## src/rtl/sipo_pkg.sv

```systemverilog
// Shared types and constants for the serial-in/parallel-out deserializer.
package sipo_pkg;

   typedef enum logic {
      EMPTY = 1'b0,
      FULL  = 1'b1
   } hold_state_t;

   localparam int DEFAULT_WIDTH = 4;

endpackage

```

## src/rtl/sipo_shreg.sv

```systemverilog
// Shift register and bit counter; flags the edge that completes a word and
// presents that word combinationally so the holder can load on the same edge.
module sipo_shreg
   import sipo_pkg::*;
#(
   parameter int WIDTH     = DEFAULT_WIDTH,
   parameter bit MSB_FIRST = 1'b1,
   parameter int CW        = $clog2(WIDTH)
) (
   input  logic             clk,
   input  logic             rst,
   input  logic             shift_en,
   input  logic             serial_in,
   input  logic             frame_clr,
   output logic [CW-1:0]    bit_cnt,
   output logic             done,
   output logic [WIDTH-1:0] word
);

   logic [WIDTH-1:0] shift_reg;
   logic [WIDTH-1:0] shift_next;
   logic [CW-1:0]    cnt_reg;

   // MSB-first enters at bit 0 and moves up; LSB-first enters at the top and moves down.
   genvar gi;
   generate
      for (gi = 0; gi < WIDTH; gi++) begin : g_shift
         if (MSB_FIRST) begin : g_msb
            if (gi == 0) begin : g_in
               assign shift_next[gi] = serial_in;
            end else begin : g_mv
               assign shift_next[gi] = shift_reg[gi-1];
            end
         end else begin : g_lsb
            if (gi == WIDTH-1) begin : g_in
               assign shift_next[gi] = serial_in;
            end else begin : g_mv
               assign shift_next[gi] = shift_reg[gi+1];
            end
         end
      end
   endgenerate

   assign done    = shift_en && !frame_clr && (cnt_reg == CW'(WIDTH-1));
   assign word    = shift_next;
   assign bit_cnt = cnt_reg;

   always_ff @(posedge clk) begin
      if (rst || frame_clr) begin
         shift_reg <= '0;
         cnt_reg   <= '0;
      end else if (shift_en) begin
         shift_reg <= shift_next;
         cnt_reg   <= done ? '0 : cnt_reg + CW'(1);
      end
   end

endmodule

```

## src/rtl/sipo_deser.sv

```systemverilog
// Deserializer top: one-word holding register with valid/ready handshake and
// a sticky overrun flag for words completed while the holder is still full.
module sipo_deser
   import sipo_pkg::*;
#(
   parameter int WIDTH     = DEFAULT_WIDTH,
   parameter bit MSB_FIRST = 1'b1
) (
   input  logic                     clk,
   input  logic                     rst,
   input  logic                     shift_en,
   input  logic                     serial_in,
   input  logic                     frame_clr,
   output logic [WIDTH-1:0]         parallel_out,
   output logic                     out_valid,
   input  logic                     out_ready,
   output logic [$clog2(WIDTH)-1:0] bit_cnt,
   output logic                     overrun,
   input  logic                     ovr_clr
);

   localparam int CW = $clog2(WIDTH);

   logic             done;
   logic [WIDTH-1:0] word;

   hold_state_t      state_reg, state_next;
   logic [WIDTH-1:0] hold_reg, hold_next;
   logic             overrun_reg, overrun_next;
   logic             valid_reg;
   logic             accept;

   sipo_shreg #(
      .WIDTH     (WIDTH),
      .MSB_FIRST (MSB_FIRST),
      .CW        (CW)
   ) u_shreg (
      .clk       (clk),
      .rst       (rst),
      .shift_en  (shift_en),
      .serial_in (serial_in),
      .frame_clr (frame_clr),
      .bit_cnt   (bit_cnt),
      .done      (done),
      .word      (word)
   );

   assign accept = (state_reg == FULL) && out_ready;

   always_comb begin
      state_next   = state_reg;
      hold_next    = hold_reg;
      overrun_next = overrun_reg;
      if (ovr_clr) begin
         overrun_next = 1'b0;
      end
      unique case (state_reg)
         EMPTY: begin
            if (done) begin
               state_next = FULL;
               hold_next  = word;
            end
         end
         FULL: begin
            if (done && accept) begin
               hold_next = word;
            end else if (done) begin
               // Old word is kept; dropping the new one beats a pending clear.
               overrun_next = 1'b1;
            end else if (accept) begin
               state_next = EMPTY;
            end
         end
         default: state_next = EMPTY;
      endcase
   end

   always_ff @(posedge clk) begin
      if (rst) begin
         state_reg   <= EMPTY;
         hold_reg    <= '0;
         overrun_reg <= 1'b0;
         valid_reg   <= 1'b0;
      end else begin
         state_reg   <= state_next;
         hold_reg    <= hold_next;
         overrun_reg <= overrun_next;
         valid_reg   <= (state_next == FULL);
      end
   end

   assign parallel_out = hold_reg;
   assign out_valid    = valid_reg;
   assign overrun      = overrun_reg;

endmodule

```

## config.mk

```make
export PLATFORM = ihp-sg13g2
export DESIGN_NAME = sipo_deser
export DESIGN_NICKNAME = d
export VERILOG_FILES = /design/src/rtl/sipo_pkg.sv /design/src/rtl/sipo_shreg.sv /design/src/rtl/sipo_deser.sv
export SDC_FILE = /design/constraint.sdc
export NUM_CORES = 1
export LEC_CHECK = 0
export ABC_CLOCK_PERIOD_IN_PS = 800
export BUFFER_PORTS_ARGS = -buffer_cell sg13g2_buf_1
export CORE_AREA = 18 18 81 84
export CTS_BUF_LIST = sg13g2_buf_2
export DETAILED_ROUTE_END_ITERATION = 10
export DIE_AREA = 0 0 99 102
export GPL_TIMING_DRIVEN = 0
export PLACE_DENSITY = 0.38
export SKIP_CTS_REPAIR_TIMING = 1
export SYNTH_ARGS = -nofsm -noshare
export SYNTH_HDL_FRONTEND = slang
export SYNTH_SLANG_ARGS = --single-unit
```

## constraint.sdc

```tcl
create_clock -name clk -period 0.8 [get_ports clk]
set_input_delay 0.16 -clock clk [delete_from_list [all_inputs] [get_ports clk]]
set_output_delay 0.16 -clock clk [all_outputs]
set_load 0.01 [all_outputs]
```

## ihp-sg13g2_excerpts/config.mk

```make
# Excerpt of ihp-sg13g2/config.mk
# A value set with ?= is a default, which the design's own settings replace.
export DONT_USE_CELLS += \
sg13g2_lgcp_1 \
sg13g2_sighold \
sg13g2_slgcp_1 \
sg13g2_dfrbp_2
export MIN_ROUTING_LAYER    ?= Metal2
export MAX_ROUTING_LAYER    ?= Metal5
```

## ihp-sg13g2_excerpts/tech.lef

```lef
# Excerpt of ihp-sg13g2/lef/sg13g2_tech.lef
LAYER Metal2
  TYPE ROUTING ;
  DIRECTION VERTICAL ;
  PITCH 0.48 ;
  WIDTH 0.20 ;
END Metal2
LAYER Metal3
  TYPE ROUTING ;
  DIRECTION HORIZONTAL ;
  PITCH 0.42 ;
  WIDTH 0.20 ;
END Metal3
LAYER Metal4
  TYPE ROUTING ;
  DIRECTION VERTICAL ;
  PITCH 0.48 ;
  WIDTH 0.20 ;
END Metal4
LAYER Metal5
  TYPE ROUTING ;
  DIRECTION HORIZONTAL ;
  PITCH 0.42 ;
  WIDTH 0.20 ;
END Metal5
# Excerpt of ihp-sg13g2/lef/sg13g2_stdcell.lef
SITE CoreSite
  CLASS CORE ;
  SIZE 0.48 BY 3.78 ;
END CoreSite
```

## ihp-sg13g2_excerpts/setRC.tcl

```tcl
# Excerpt of ihp-sg13g2/setRC.tcl
# Resistance in kohm and capacitance in pF, per um of wire. Final timing uses extracted values instead.
set_layer_rc -layer Metal2 -resistance 2.53519E-03 -capacitance 1.69121E-04
set_layer_rc -layer Metal3 -resistance 1.54329E-03 -capacitance 1.82832E-04
set_layer_rc -layer Metal4 -resistance 6.31424E-04 -capacitance 1.66454E-04
set_layer_rc -layer Metal5 -resistance 6.84051E-04 -capacitance 8.57431E-05
set_wire_rc -signal -resistance 2.07259E-03 -capacitance 1.73072E-04
set_wire_rc -clock -resistance 2.48603E-03 -capacitance 1.44812E-04
```

## ihp-sg13g2_excerpts/cells.lib

```liberty
/* Excerpt of the cell library that the flow read, with its values unchanged. Cells: for some kinds
   of gate, the type with the most total area after synthesis of run 1. It also covers part of the
   worst setup path after synthesis of run 1. Some of that path's arcs have their delay table, in
   full. The other tables are samples, cut to their first index points. Other cells, attributes and
   tables are omitted. */
/* ihp-sg13g2/lib/sg13g2_stdcell_typ_1p20V_25C.lib */
library (sg13g2_stdcell_typ_1p20V_25C) {
  delay_model : table_lookup;
  capacitive_load_unit (1,pf);
  leakage_power_unit : "1pW";
  time_unit : "1ns";
  voltage_unit : "1V";
  nom_temperature : 25;
  nom_voltage : 1.2;
  operating_conditions (sg13g2_stdcell_typ_1p20V_25C) {
    process : 1;
    temperature : 25;
    voltage : 1.2;
  }
  power_lut_template (POWER_7x7ds1) {
    variable_1 : input_transition_time;
    variable_2 : total_output_net_capacitance;
  }
  lu_table_template (TIMING_DELAY_7x7ds1) {
    variable_1 : input_net_transition;
    variable_2 : total_output_net_capacitance;
  }
  power_lut_template (passive_POWER_7x1ds1) {
    variable_1 : input_transition_time;
  }
  cell (sg13g2_buf_4) {
    area : 14.5152;
    pin (X) {
      direction : "output";
      function : "A";
      timing () {
        related_pin : "A";
        timing_sense : positive_unate;
        timing_type : combinational;
        cell_rise (TIMING_DELAY_7x7ds1) {
          index_1 ("0.0186, 0.0966, 0.174, 0.3294, 0.6408, 1.263, 2.5074");
          index_2 ("0.001, 0.0936, 0.156, 0.2592, 0.432, 0.72, 1.2");
          values ( \
            "0.0708627, 0.146472, 0.190494, 0.262318, 0.382614, 0.582578, 0.915767", \
            "0.112562, 0.189354, 0.233147, 0.305124, 0.425221, 0.625319, 0.958699", \
            "0.142069, 0.221334, 0.264958, 0.336668, 0.456993, 0.657009, 0.989728", \
            "0.186016, 0.270647, 0.313167, 0.384914, 0.504516, 0.704125, 1.03711", \
            "0.250398, 0.343617, 0.387176, 0.458528, 0.576566, 0.774763, 1.10751", \
            "0.343592, 0.452729, 0.497676, 0.567669, 0.685707, 0.882699, 1.21466", \
            "0.476174, 0.609273, 0.659483, 0.731131, 0.84833, 1.04444, 1.3752" \
          );
        }
      }
    }
    pin (A) {
      direction : "input";
      capacitance : 0.00370215;
    }
  }
  cell (sg13g2_dfrbpq_1) {
    area : 48.9888;
    cell_leakage_power : 510.516;
    pin (Q) {
      direction : "output";
      function : "IQ";
      timing () {
        related_pin : "CLK";
        timing_sense : non_unate;
        timing_type : rising_edge;
        cell_rise (TIMING_DELAY_7x7ds1) {
          index_1 ("0.0186, 0.0966, 0.174, 0.3294, 0.6408, 1.263, 2.5074");
          index_2 ("0.001, 0.0234, 0.039, 0.0648, 0.108, 0.18, 0.3");
          values ( \
            "0.156312, 0.221556, 0.264872, 0.336742, 0.456284, 0.655461, 0.98727", \
            "0.193883, 0.259702, 0.303134, 0.374646, 0.494267, 0.693571, 1.02603", \
            "0.219552, 0.28525, 0.328671, 0.400172, 0.519756, 0.718981, 1.05283", \
            "0.258003, 0.323679, 0.367198, 0.438686, 0.558207, 0.75734, 1.0894", \
            "0.313349, 0.378983, 0.422406, 0.494019, 0.613563, 0.812697, 1.14462", \
            "0.389671, 0.455303, 0.498808, 0.570266, 0.689911, 0.889149, 1.22102", \
            "0.492522, 0.55849, 0.601935, 0.673454, 0.793027, 0.992345, 1.32417" \
          );
        }
      }
    }
    pin (CLK) {
      direction : "input";
      capacitance : 0.00276968;
      internal_power () {
        rise_power (passive_POWER_7x1ds1) {
          index_1 ("0.0186, 0.0966");
          values ( \
            "0.0110468, 0.0106605" \
          );
        }
      }
    }
    pin (D) {
      direction : "input";
      capacitance : 0.00141962;
    }
    pin (RESET_B) {
      direction : "input";
      capacitance : 0.00508666;
    }
    ff (IQ,IQN) {
      clear : "RESET_B'";
      clocked_on : "CLK";
      next_state : "D";
    }
  }
  cell (sg13g2_mux2_1) {
    area : 18.144;
    cell_leakage_power : 246.339;
    pin (X) {
      direction : "output";
      function : "(!S*A0)+(S*A1)";
    }
    pin (A0) {
      direction : "input";
      capacitance : 0.00278055;
    }
    pin (A1) {
      direction : "input";
      capacitance : 0.00288461;
    }
    pin (S) {
      direction : "input";
      capacitance : 0.00505031;
    }
  }
  cell (sg13g2_nor2b_1) {
    area : 9.072;
    cell_leakage_power : 130.258;
    pin (Y) {
      direction : "output";
      function : "!(A+!B_N)";
      internal_power () {
        related_pin : "B_N";
        rise_power (POWER_7x7ds1) {
          index_1 ("0.0186, 0.0966, 0.174");
          index_2 ("0.001, 0.0234, 0.039");
          values ( \
            "0.00436584, 0.0045332, 0.00452125", \
            "0.00426615, 0.00448037, 0.00457411", \
            "0.00423278, 0.00442954, 0.00443637" \
          );
        }
      }
    }
    pin (A) {
      direction : "input";
      capacitance : 0.00292348;
    }
    pin (B_N) {
      direction : "input";
      capacitance : 0.00226593;
    }
  }
  cell (sg13g2_nor2b_2) {
    area : 12.7008;
    pin (Y) {
      direction : "output";
      function : "!(A+!B_N)";
      timing () {
        related_pin : "B_N";
        timing_sense : positive_unate;
        timing_type : combinational;
        cell_rise (TIMING_DELAY_7x7ds1) {
          index_1 ("0.0186, 0.0966, 0.174, 0.3294, 0.6408, 1.263, 2.5074");
          index_2 ("0.001, 0.0468, 0.078, 0.1296, 0.216, 0.36, 0.6");
          values ( \
            "0.0785573, 0.213982, 0.30378, 0.452294, 0.700361, 1.11411, 1.80351", \
            "0.116584, 0.252127, 0.34221, 0.490906, 0.739416, 1.15316, 1.84362", \
            "0.14183, 0.278166, 0.368214, 0.51686, 0.765546, 1.17908, 1.86885", \
            "0.178896, 0.316831, 0.406917, 0.555457, 0.803968, 1.21797, 1.90772", \
            "0.230183, 0.372619, 0.462722, 0.611102, 0.859727, 1.27363, 1.96328", \
            "0.299348, 0.451771, 0.541562, 0.690273, 0.938432, 1.35275, 2.04218", \
            "0.39223, 0.563752, 0.653312, 0.801278, 1.05065, 1.46385, 2.15312" \
          );
        }
      }
    }
    pin (A) {
      direction : "input";
      capacitance : 0.00567165;
    }
    pin (B_N) {
      direction : "input";
      capacitance : 0.00268047;
    }
  }
}
```

# Use of the excerpt's cells after synthesis of run 1
# lib_cell n area_um2
set synth_cell_usage {}
lappend synth_cell_usage {dfrbpq_1 11 538.9}
lappend synth_cell_usage {nor2b_1 12 108.9}
lappend synth_cell_usage {mux2_1 4 72.6}
lappend synth_cell_usage {buf_4 1 14.5}
lappend synth_cell_usage {nor2b_2 1 12.7}
lappend synth_cell_usage {{other types (10)} 20 192.3}
lappend synth_cell_usage {{all cells} 49 939.9}

# Worst setup path after synthesis of run 1, arc by arc
# Ideal clock, no wire load.
dict set report synth_launch {
  path_type {reg2reg}
  launch_clock_arrival_ns 0.0000
}
# lib_cell pins edge_in_out in_slew_ns output_load_pF cell_delay_ns
set synth_path_arcs {}
lappend synth_path_arcs {dfrbpq_1 CLK->Q rise->rise 0.0000 0.0184 0.1979}
lappend synth_path_arcs {nor2b_2 B_N->Y rise->rise 0.0839 0.0088 0.1334}
lappend synth_path_arcs {and3_1 B->X rise->rise 0.0556 0.0039 0.1234}
lappend synth_path_arcs {buf_4 A->X rise->rise 0.0359 0.0204 0.0960}
lappend synth_path_arcs {mux2_1 S->X rise->fall 0.0382 0.0014 0.1482}
dict set report synth_path_end {
  arrival_ns 0.6988
  required_ns 0.6782
  slack_ns -0.0206
}

==> qor.csv, run 1 <==
metric,value,unit
antenna_found_initial,0,
wl_per_cell,20.1,um
syn_area_per_cell,19.2,um^2
path_class,reg2reg,
dieWidth,99,um
largest_reg_flops,4,
die_y,102,um
htree_levels,1,
metal3WireLength,700,um
p_switching,0.151,mW
tap_cells,0,
violations,setup timing,
slowest_delay,0.21,ns
dr.pass1.iters,2,
dpl.hpwl,1270,um
metal2_length,891,um
seqPwrFrac,75.2,%
cts-root-buf,buf_2,
totalWireLength,1590,um
slowest_stage,dfrbpq_2,
max_clock_freq,1.23,GHz
dieArea,10100,um^2
cts.sinks,11,
p_clk_share,20.3,%
initial_core_util,23.4,%
grt_max_degree,9,
yosysUniqueCellTypes,15,
vias_per_cell,4.63,
ios,15,
status,"finished, violations left",
drive_above_1_share,10.1,%
grt_pass1_wl,2540,um
layout_setup_ws,-0.0117,ns
swShare,15.3,%
nFillCells,278,
drt_iter0_markers,5,
drv_cap,0,
p_comb_share,4.4,%
hold_viol,0,
crit_arrival,0.88,ns
netlist_area,940,um^2
place_congestion,0.439,
num-nets-final,87,
multiInputGateArea,372,um^2
overflow,0,
ir_drop,4.28,mV
hold_class,in2reg,
diodes,0,
drc_errors,0,
crit_required,0.86,ns
crit_path_cell_trace,nor2b_2 > and3_1 > buf_8 > mux2_1,
end_kind,flop,
fanout_violations,0,
p_int,0.840,mW
syn2layout_area_growth,24.9,%
cp_max_fo,4,
yosysWarnings,1,
grt_pass1_vias,420,
row_count,17,
worst_slew_pin_slew,0.170,ns
rsz0062_at_grt,yes,
cts.clk_slew.worst_paths,0.07,ns
vias,366,
startpoint_type,flop,
synthCells,49,
relSlewSlack,93.2,%
min_period,0.812,ns
ant_nets,0,
setup_viol_count_final,4,
ys_seq_elements,11,
p_total,0.991,mW
grtUsageTotal,2.48,%
p_leak,180,nW
wl_metal4,0,um
clockBufferDepth,2,
clock_latency,0.17,ns
cts_tree,built,
register_area,543,um^2
power_density,844,nW/um^2
post-route-util,29.3,%
finalCritPeriodShare,101,%
io_buffer_count,14,
ys_seq_area_share,57.3,%
cts_buffers,3,
finClkSkew,0.00318,ns
slew_viol_final,0,
core_area,4010,um^2
==> through the flow <==
stage	setup WS, ns	hold slack [ns]	area, um^2	TNS (ns)	cells
6_report	-0.0117	0.178	1170	-0.0349	79
5_1_grt	-0.0575	0.191	1170	-0.212	79
4_1_cts	-0.0314	0.165	1160	-0.112	78
3_5_place_dp	-0.170	0.311	1120	-0.757	74
3_3_place_gp	-0.171	0.297	1120	-0.674	73
2_1_floorplan	0.00748	0.219	1020	0	59
==> cells by family after synthesis <==
| kind of cell | synth area share [%] |
|---|---|
| xor+xnor | 3.09 |
| mux | 7.72 |
| simple gates | 23.9 |
| flops | 57.3 |
| other cells | 0.772 |
| compound gates | 4.83 |
| buf+inv | 2.32 |
==> placed cells by master (no fill, tap or decap), types with 2 or more instances in the layout <==
cell type,n
buf_1,17
nor2b_1,12
tiehi,11
dfrbpq_1,9
a21oi_1,5
nor3_1,5
mux2_1,4
buf_2,3
nand2b_1,2
xnor2_1,2
dfrbpq_2,2
==> Yosys cell counts <==
cell type	instances	area, um^2
nor3_1	5	45.4
a21oi_1	5	45.4
nor2b_2	1	12.7
nand3_1	1	9.07
nor2_1	1	7.26
and2_2	1	10.9
and3_1	1	12.7
nand2b_1	2	18.1
mux2_1	4	72.6
nor2b_1	12	109
xnor2_1	2	29.0
dfrbpq_1	11	539
buf_1	1	7.26
buf_4	1	14.5
tiehi	1	7.26
==> area by class of cell <==
class,instances,area share (%)
tie,11,6.80
clock inverter,1,0.464
multi-input combinational,35,31.7
clock buffer,3,2.32
sequential,11,46.2
buffer,2,2.63
timing repair buffer,16,9.89
==> power by group through the flow <==
stage                     sequential [mW]  clock (mW)  combinational (mW)
after global placement              0.761           0              0.0413
final                               0.746       0.202              0.0437
after floorplan                     0.762           0              0.0211
after CTS                           0.744       0.220              0.0425
after global routing                0.742       0.238              0.0504
after detailed placement            0.762           0              0.0421
==> path summary, 6_finish.rpt <==
check,slack (ns),end,startpoint,cells past startpoint
max reg2reg,-0.01,parallel_out[3],u_shreg.bit_cnt[1],4
min,0.18,u_shreg.shift_reg[0],serial_in,3
min reg2reg,0.32,overrun,overrun,2
max,-0.01,parallel_out[3],u_shreg.bit_cnt[1],4
==> worst max-delay path: cells and delay by family, from the launching register on <==
family | cells | cell delay, ns
simple gates | 2 | 0.26
mux | 1 | 0.15
flops | 1 | 0.21
buf+inv | 1 | 0.08
==> layer usage <==
metal	track usage, %	share of wire (%)
Metal5	0	0
Metal4	0	0
Metal3	3.79	44
Metal2	6.39	56
(Power assumes the default switching activity.)
==> run 2, diff against run 1 <==
--- a/config.mk
+++ b/config.mk
@@ -12,7 +12,9 @@
 export DETAILED_ROUTE_END_ITERATION = 10
 export DIE_AREA = 0 0 99 102
 export GPL_TIMING_DRIVEN = 0
+export MAX_ROUTING_LAYER = Metal4
 export PLACE_DENSITY = 0.38
+export RECOVER_POWER = 50
 export SKIP_CTS_REPAIR_TIMING = 1
 export SYNTH_ARGS = -nofsm -noshare
 export SYNTH_HDL_FRONTEND = slang
==> qor.csv, run 2 (synthesis results as in run 1) <==
metric,value,unit,change
initial_core_util,23.4,%,unchanged
syn2layout_area_growth,24.9,%,unchanged
finClkSkew,0.00347,ns,+0.000291 ns
diodes,0,,unchanged
worst_slew_pin_slew,0.168,ns,-0.00211 ns
cts.sinks,11,,unchanged
cts-root-buf,buf_2,,
rsz0062_at_grt,yes,,
crit_arrival,0.88,ns,about the same
finalCritPeriodShare,102,%,+0.23 points
largest_reg_flops,4,,unchanged
fanout_violations,0,,unchanged
p_int,0.840,mW,about the same
overflow,0,,unchanged
grt_max_degree,9,,unchanged
totalWireLength,1590,um,-0.25%
num-nets-final,87,,unchanged
crit_start,u_shreg.bit_cnt[1],,
io_buffer_count,14,,unchanged
grtUsageTotal,3.43,%,+0.94 points
worstReg2RegStart,u_shreg.bit_cnt[1],,
mostFrequentLayoutCells,"17 x buf_1, 12 x nor2b_1, 11 x tiehi",,
p_switching,0.151,mW,about the same
min_period,0.814,ns,+0.00186 ns
grt_pass1_vias,425,,+1.2%
row_count,17,,unchanged
max_clock_freq,1.23,GHz,-0.23%
htree_levels,1,,unchanged
startpoint_type,flop,,
place_congestion,0.544,,+24%
cts_tree,built,,
clockBufferDepth,2,,unchanged
power_density,845,nW/um^2,about the same
seqPwrFrac,75.2,%,about the same
cp_max_fo,4,,unchanged
status,"finished, violations left",,
vias,365,,-0.27%
p_clk_share,20.4,%,about the same
place_area,1120,um^2,unchanged
dr.pass1.iters,2,,unchanged
tns,-0.0358,ns,-0.000904 ns
core_area,4010,um^2,unchanged
nFillCells,278,,unchanged
dieWidth,99,um,unchanged
vias_per_cell,4.62,,-0.27%
crit_required,0.86,ns,about the same
p_leak,180,nW,unchanged
cts.clk_slew.worst_paths,0.07,ns,about the same
hold_class,in2reg,,
grt_pass1_wl,2540,um,unchanged
hold_viol,0,,unchanged
drive_above_1_share,10.1,%,unchanged
drc_errors,0,,unchanged
dpl.hpwl,1270,um,unchanged
p_total,0.991,mW,about the same
fin_area,1170,um^2,unchanged
min-delay-start,serial_in,,
dieArea,10100,um^2,unchanged
ir_drop,4.28,mV,about the same
layout_commonest_cell,buf_1,,
ios,15,,unchanged
tap_cells,0,,unchanged
wl_per_cell,20.1,um,-0.25%
drv_cap,0,,unchanged
drt_iter0_markers,6,,+1
layout.cells.non_filler,79,,unchanged
p_comb_share,4.4,%,about the same
end_kind,flop,,
swShare,15.3,%,about the same
slew_viol_final,0,,unchanged
layout_setup_ws,-0.0136,ns,-0.00186 ns
setup_viol_count_final,4,,unchanged
ant_nets,0,,unchanged
die_y,102,um,unchanged
violations,setup timing,,
clock_latency,0.17,ns,about the same
antenna_found_initial,0,,unchanged
cts_buffers,3,,unchanged
dp.cells,74,,unchanged
relSlewSlack,93.3,%,about the same
path_class,reg2reg,,
[run 2: through the flow]
step | setup WS, ns | util [%] | hold WS [ns]
after floorplan | 0.00748 | - | 0.219
after global placement | -0.171 | 27.9 | 0.297
after detailed placement | -0.170 | 28.1 | 0.311
after CTS | -0.0314 | 28.9 | 0.165
after global routing | -0.0575 | 29.3 | 0.191
final | -0.0136 | 29.3 | 0.177
[run 2: power by group through the flow]
stage               Sequential, mW  Clock (mW)  Combinational [mW]
floorplan                    0.762           0              0.0211
global placement             0.761           0              0.0413
detailed placement           0.762           0              0.0421
CTS                          0.744       0.220              0.0425
global route                 0.742       0.238              0.0504
finish                       0.746       0.202              0.0436
[run 2: path summary, 6_finish.rpt]
path,to,slack (ns),cells past startpoint
worst max-delay path,parallel_out[3],-0.01,4
worst max register to register,parallel_out[3],-0.01,4
worst min-delay path,u_shreg.shift_reg[0],0.18,3
worst min register to register,overrun,0.32,2
[run 2: final cells by class]
class	instances	area (um^2)	share of cell area, %
sequential	11	543	46.2
multi-input combinational	35	372	31.7
timing repair buffer	16	116	9.89
tie	11	79.8	6.80
buffer	2	30.8	2.63
clock buffer	3	27.2	2.32
clock inverter	1	5.44	0.464
[run 2: layer usage]
layer / part of all wire, % / wire, um / vias to the layer above / track usage [%]
Metal3: 44 / 698 / 0 / 3.79
Metal5: 0 / 0 / - / -
Metal4: 0 / 0 / 0 / 0
Metal2: 56 / 888 / 146 / 6.39
Metal1: - / - / 219 / -
[run 2: worst max-delay path: stages, from the launching register on]
cell	delay, ns
dfrbpq_2	0.21
nor2b_2	0.12
and3_1	0.14
buf_8	0.08
mux2_1	0.15
==> run 3, diff against run 2 <==
--- a/config.mk
+++ b/config.mk
@@ -5,6 +5,7 @@
 export SDC_FILE = /design/constraint.sdc
 export NUM_CORES = 1
 export LEC_CHECK = 0
+export ABC_AREA = 1
 export ABC_CLOCK_PERIOD_IN_PS = 800
 export BUFFER_PORTS_ARGS = -buffer_cell sg13g2_buf_1
 export CORE_AREA = 18 18 81 84
==> qor.csv, run 3 <==
metric,value,unit,change
busiest_layer,Metal2,,
startpoint_type,flop,,
setup_viol_count_final,2,,-2
drc_errors,0,,unchanged
ant_nets,0,,unchanged
tns,-0.0206,ns,+0.0152 ns
whs_path_depth,2,,-1
largest_reg_flops,4,,unchanged
totalWireLength,1580,um,-0.19%
cp_max_fo,3,,-1
slew_viol_final,0,,unchanged
rsz0062_at_grt,yes,,
use_metal3,4.20,%,+0.41 points
ir_drop,4.73,mV,+10%
min_period,0.820,ns,+0.00642 ns
relSlewSlack,91.2,%,-2.1 points
worst_slew_pin_slew,0.220,ns,+0.0515 ns
synth_top_area_share,58.8,%,+1.5 points
initial_core_util,22.9,%,-0.59 points
layout_setup_ws,-0.0200,ns,-0.00642 ns
violations,setup timing,,
drt_iter0_markers,52,,+46
dieArea,10100,um^2,unchanged
synthFlopType,dfrbpq_1,,
hold_viol,0,,unchanged
yosysUniqueCellTypes,12,,-3
wl_per_cell,17.0,um,-15%
fanout_violations,0,,unchanged
clockBufferDepth,2,,unchanged
seqPwrFrac,75.6,%,+0.4 points
ys_seq_area_share,58.8,%,+1.5 points
core_area,4010,um^2,unchanged
vias,418,,+15%
hold_class,in2reg,,
ys_seq_elements,11,,unchanged
netlist_area,916,um^2,-2.5%
cts_buffers,3,,unchanged
syn2layout_area_growth,29.7,%,
mostFrequentLayoutCells,"22 x buf_1, 11 x tiehi, 10 x inv_1",,
io_buffer_count,14,,unchanged
drive_above_1_share,9.68,%,-0.45 points
crit_required,0.86,ns,about the same
die_y,102,um,unchanged
clock_latency,0.17,ns,about the same
end_kind,flop,,
layout_commonest_cell,buf_1,,
grt_pass1_wl,2410,um,-5.1%
min-delay-start,rst,,
antenna_found_initial,0,,unchanged
grt_pass1_vias,435,,+2.4%
grt_max_degree,8,,-1
p_comb_share,4.3,%,about the same
swShare,15.2,%,-0.082 points
synthCells,57,,+16%
p_clk_share,20.1,%,-0.3 points
gr-usage-metal4,0,%,unchanged
cts_tree,built,,
place_congestion,0.581,,+6.7%
place_area,1090,um^2,-3.1%
max_clock_freq,1.22,GHz,-0.78%
finClkSkew,0.00767,ns,+0.00420 ns
drv_cap,0,,unchanged
yosysMostFrequentCell,dfrbpq_1,,
p_total,0.993,mW,+0.18%
dieWidth,99,um,unchanged
status,"finished, violations left",,
vias_per_cell,4.49,,-2.7%
metal2_usage,5.12,%,-1.3 points
netlist_top_cells_area,"dfrbpq_1 59%, nand2b_1 6.9%, a21oi_1 5.9%",,
dpl.hpwl,1180,um,-6.4%
cts-root-buf,buf_2,,
dr.pass1.iters,4,,+2
num-nets-final,101,,+16%
htree_levels,1,,unchanged
synth_common_cells,"11 x dfrbpq_1, 9 x inv_1, 7 x nand2b_1",,
power_density,836,nW/um^2,-1.0%
overflow,0,,unchanged
finalCritPeriodShare,102,%,+0.80 points
diodes,0,,unchanged
crit_start,u_shreg.bit_cnt[0],,
grtUsageTotal,3.20,%,-0.23 points
fin_area,1190,um^2,+1.2%
worstReg2RegStart,u_shreg.bit_cnt[0],,
rr_worst_depth,7,,+3
cts.clk_slew.worst_paths,0.07,ns,about the same
p_int,0.842,mW,+0.28%
ios,15,,unchanged
syn_area_per_cell,16.1,um^2,-16%
crit_arrival,0.88,ns,about the same
path_class,reg2reg,,
cts.sinks,11,,unchanged
synth_largest_area_cell,dfrbpq_1,,
yosysWarnings,1,,unchanged
p_switching,0.151,mW,-0.36%
post-route-util,29.6,%,+0.36 points
row_count,17,,unchanged
p_leak,176,nW,-2.1%
tap_cells,0,,unchanged
## run 3: cell types whose count changed in the layout (fill, tap and decap cells not counted), moves of 2 or more
cell / delta
inv_1: +9
nor2b_1: -8
buf_1: +5
nand2_1: +5
nand2b_1: +5
nor3_1: -5
o21ai_1: +5
mux2_1: -4
nand3_1: +3
nand2_2: +2
xnor2_1: -2
## run 3: critical path, cell delays in order (launching register included)
cell and delay (ns):
dfrbpq_2 0.22, nand2_2 0.07, buf_1 0.08, buf_1 0.06, buf_1 0.06, buf_1 0.07, o21ai_1 0.10, a21oi_1 0.05
## run 3: cells by family (layout without fill, tap and decap cells)
kind of cell | after synthesis | count (layout) | share of synthesized area, %
flip-flops | 11 | 11 | 58.8
buffers and inverters | 9 | 35 | 5.35
AO/OA/AOI/OAI | 11 | 11 | 10.9
other | 1 | 11 | 0.792
AND/OR/NAND/NOR | 25 | 25 | 24.2
## run 3: per-layer routing
| layer | routed length (um) | vias to the layer above |
|---|---|---|
| Metal3 | 745 | 0 |
| Metal1 | - | 249 |
| Metal4 | 0 | 0 |
| Metal2 | 839 | 169 |
| Metal5 | 0 | - |
## run 3: worst paths after layout
| check | endpoint | slack [ns] |
|---|---|---|
| min | overrun | 0.14 |
| max reg2reg | u_shreg.bit_cnt[1] | -0.02 |
| max | u_shreg.bit_cnt[1] | -0.02 |
| min reg2reg | u_shreg.shift_reg[2] | 0.31 |
## run 3: power groups by stage
stage | registers, mW | logic [mW] | clock network [mW]
global placement | 0.764 | 0.0394 | 0
floorplan | 0.765 | 0.0234 | 0
global route | 0.748 | 0.0503 | 0.236
finish | 0.751 | 0.0426 | 0.200
CTS | 0.748 | 0.0396 | 0.215
detailed placement | 0.764 | 0.0394 | 0
## run 3: cell type report
| cell class | instances | area (um^2) |
|---|---|---|
| repair buffers | 22 | 160 |
| multi-input cells | 36 | 325 |
| clock inverters | 1 | 5.44 |
| clock buffers | 3 | 27.2 |
| fillers | 291 | 2820 |
| flip-flops and latches | 11 | 543 |
| inverters | 9 | 49.0 |
| tie cells | 11 | 79.8 |
## run 3: through the flow
step,worst slack [ns],cells,hold slack (ns)
finish,-0.0200,93,0.144
global route,-0.0835,93,0.140
CTS,-0.0454,85,0.139
detailed placement,-0.0627,81,0.295
global placement,-0.0541,81,0.290
floorplan,0.0624,67,0.213
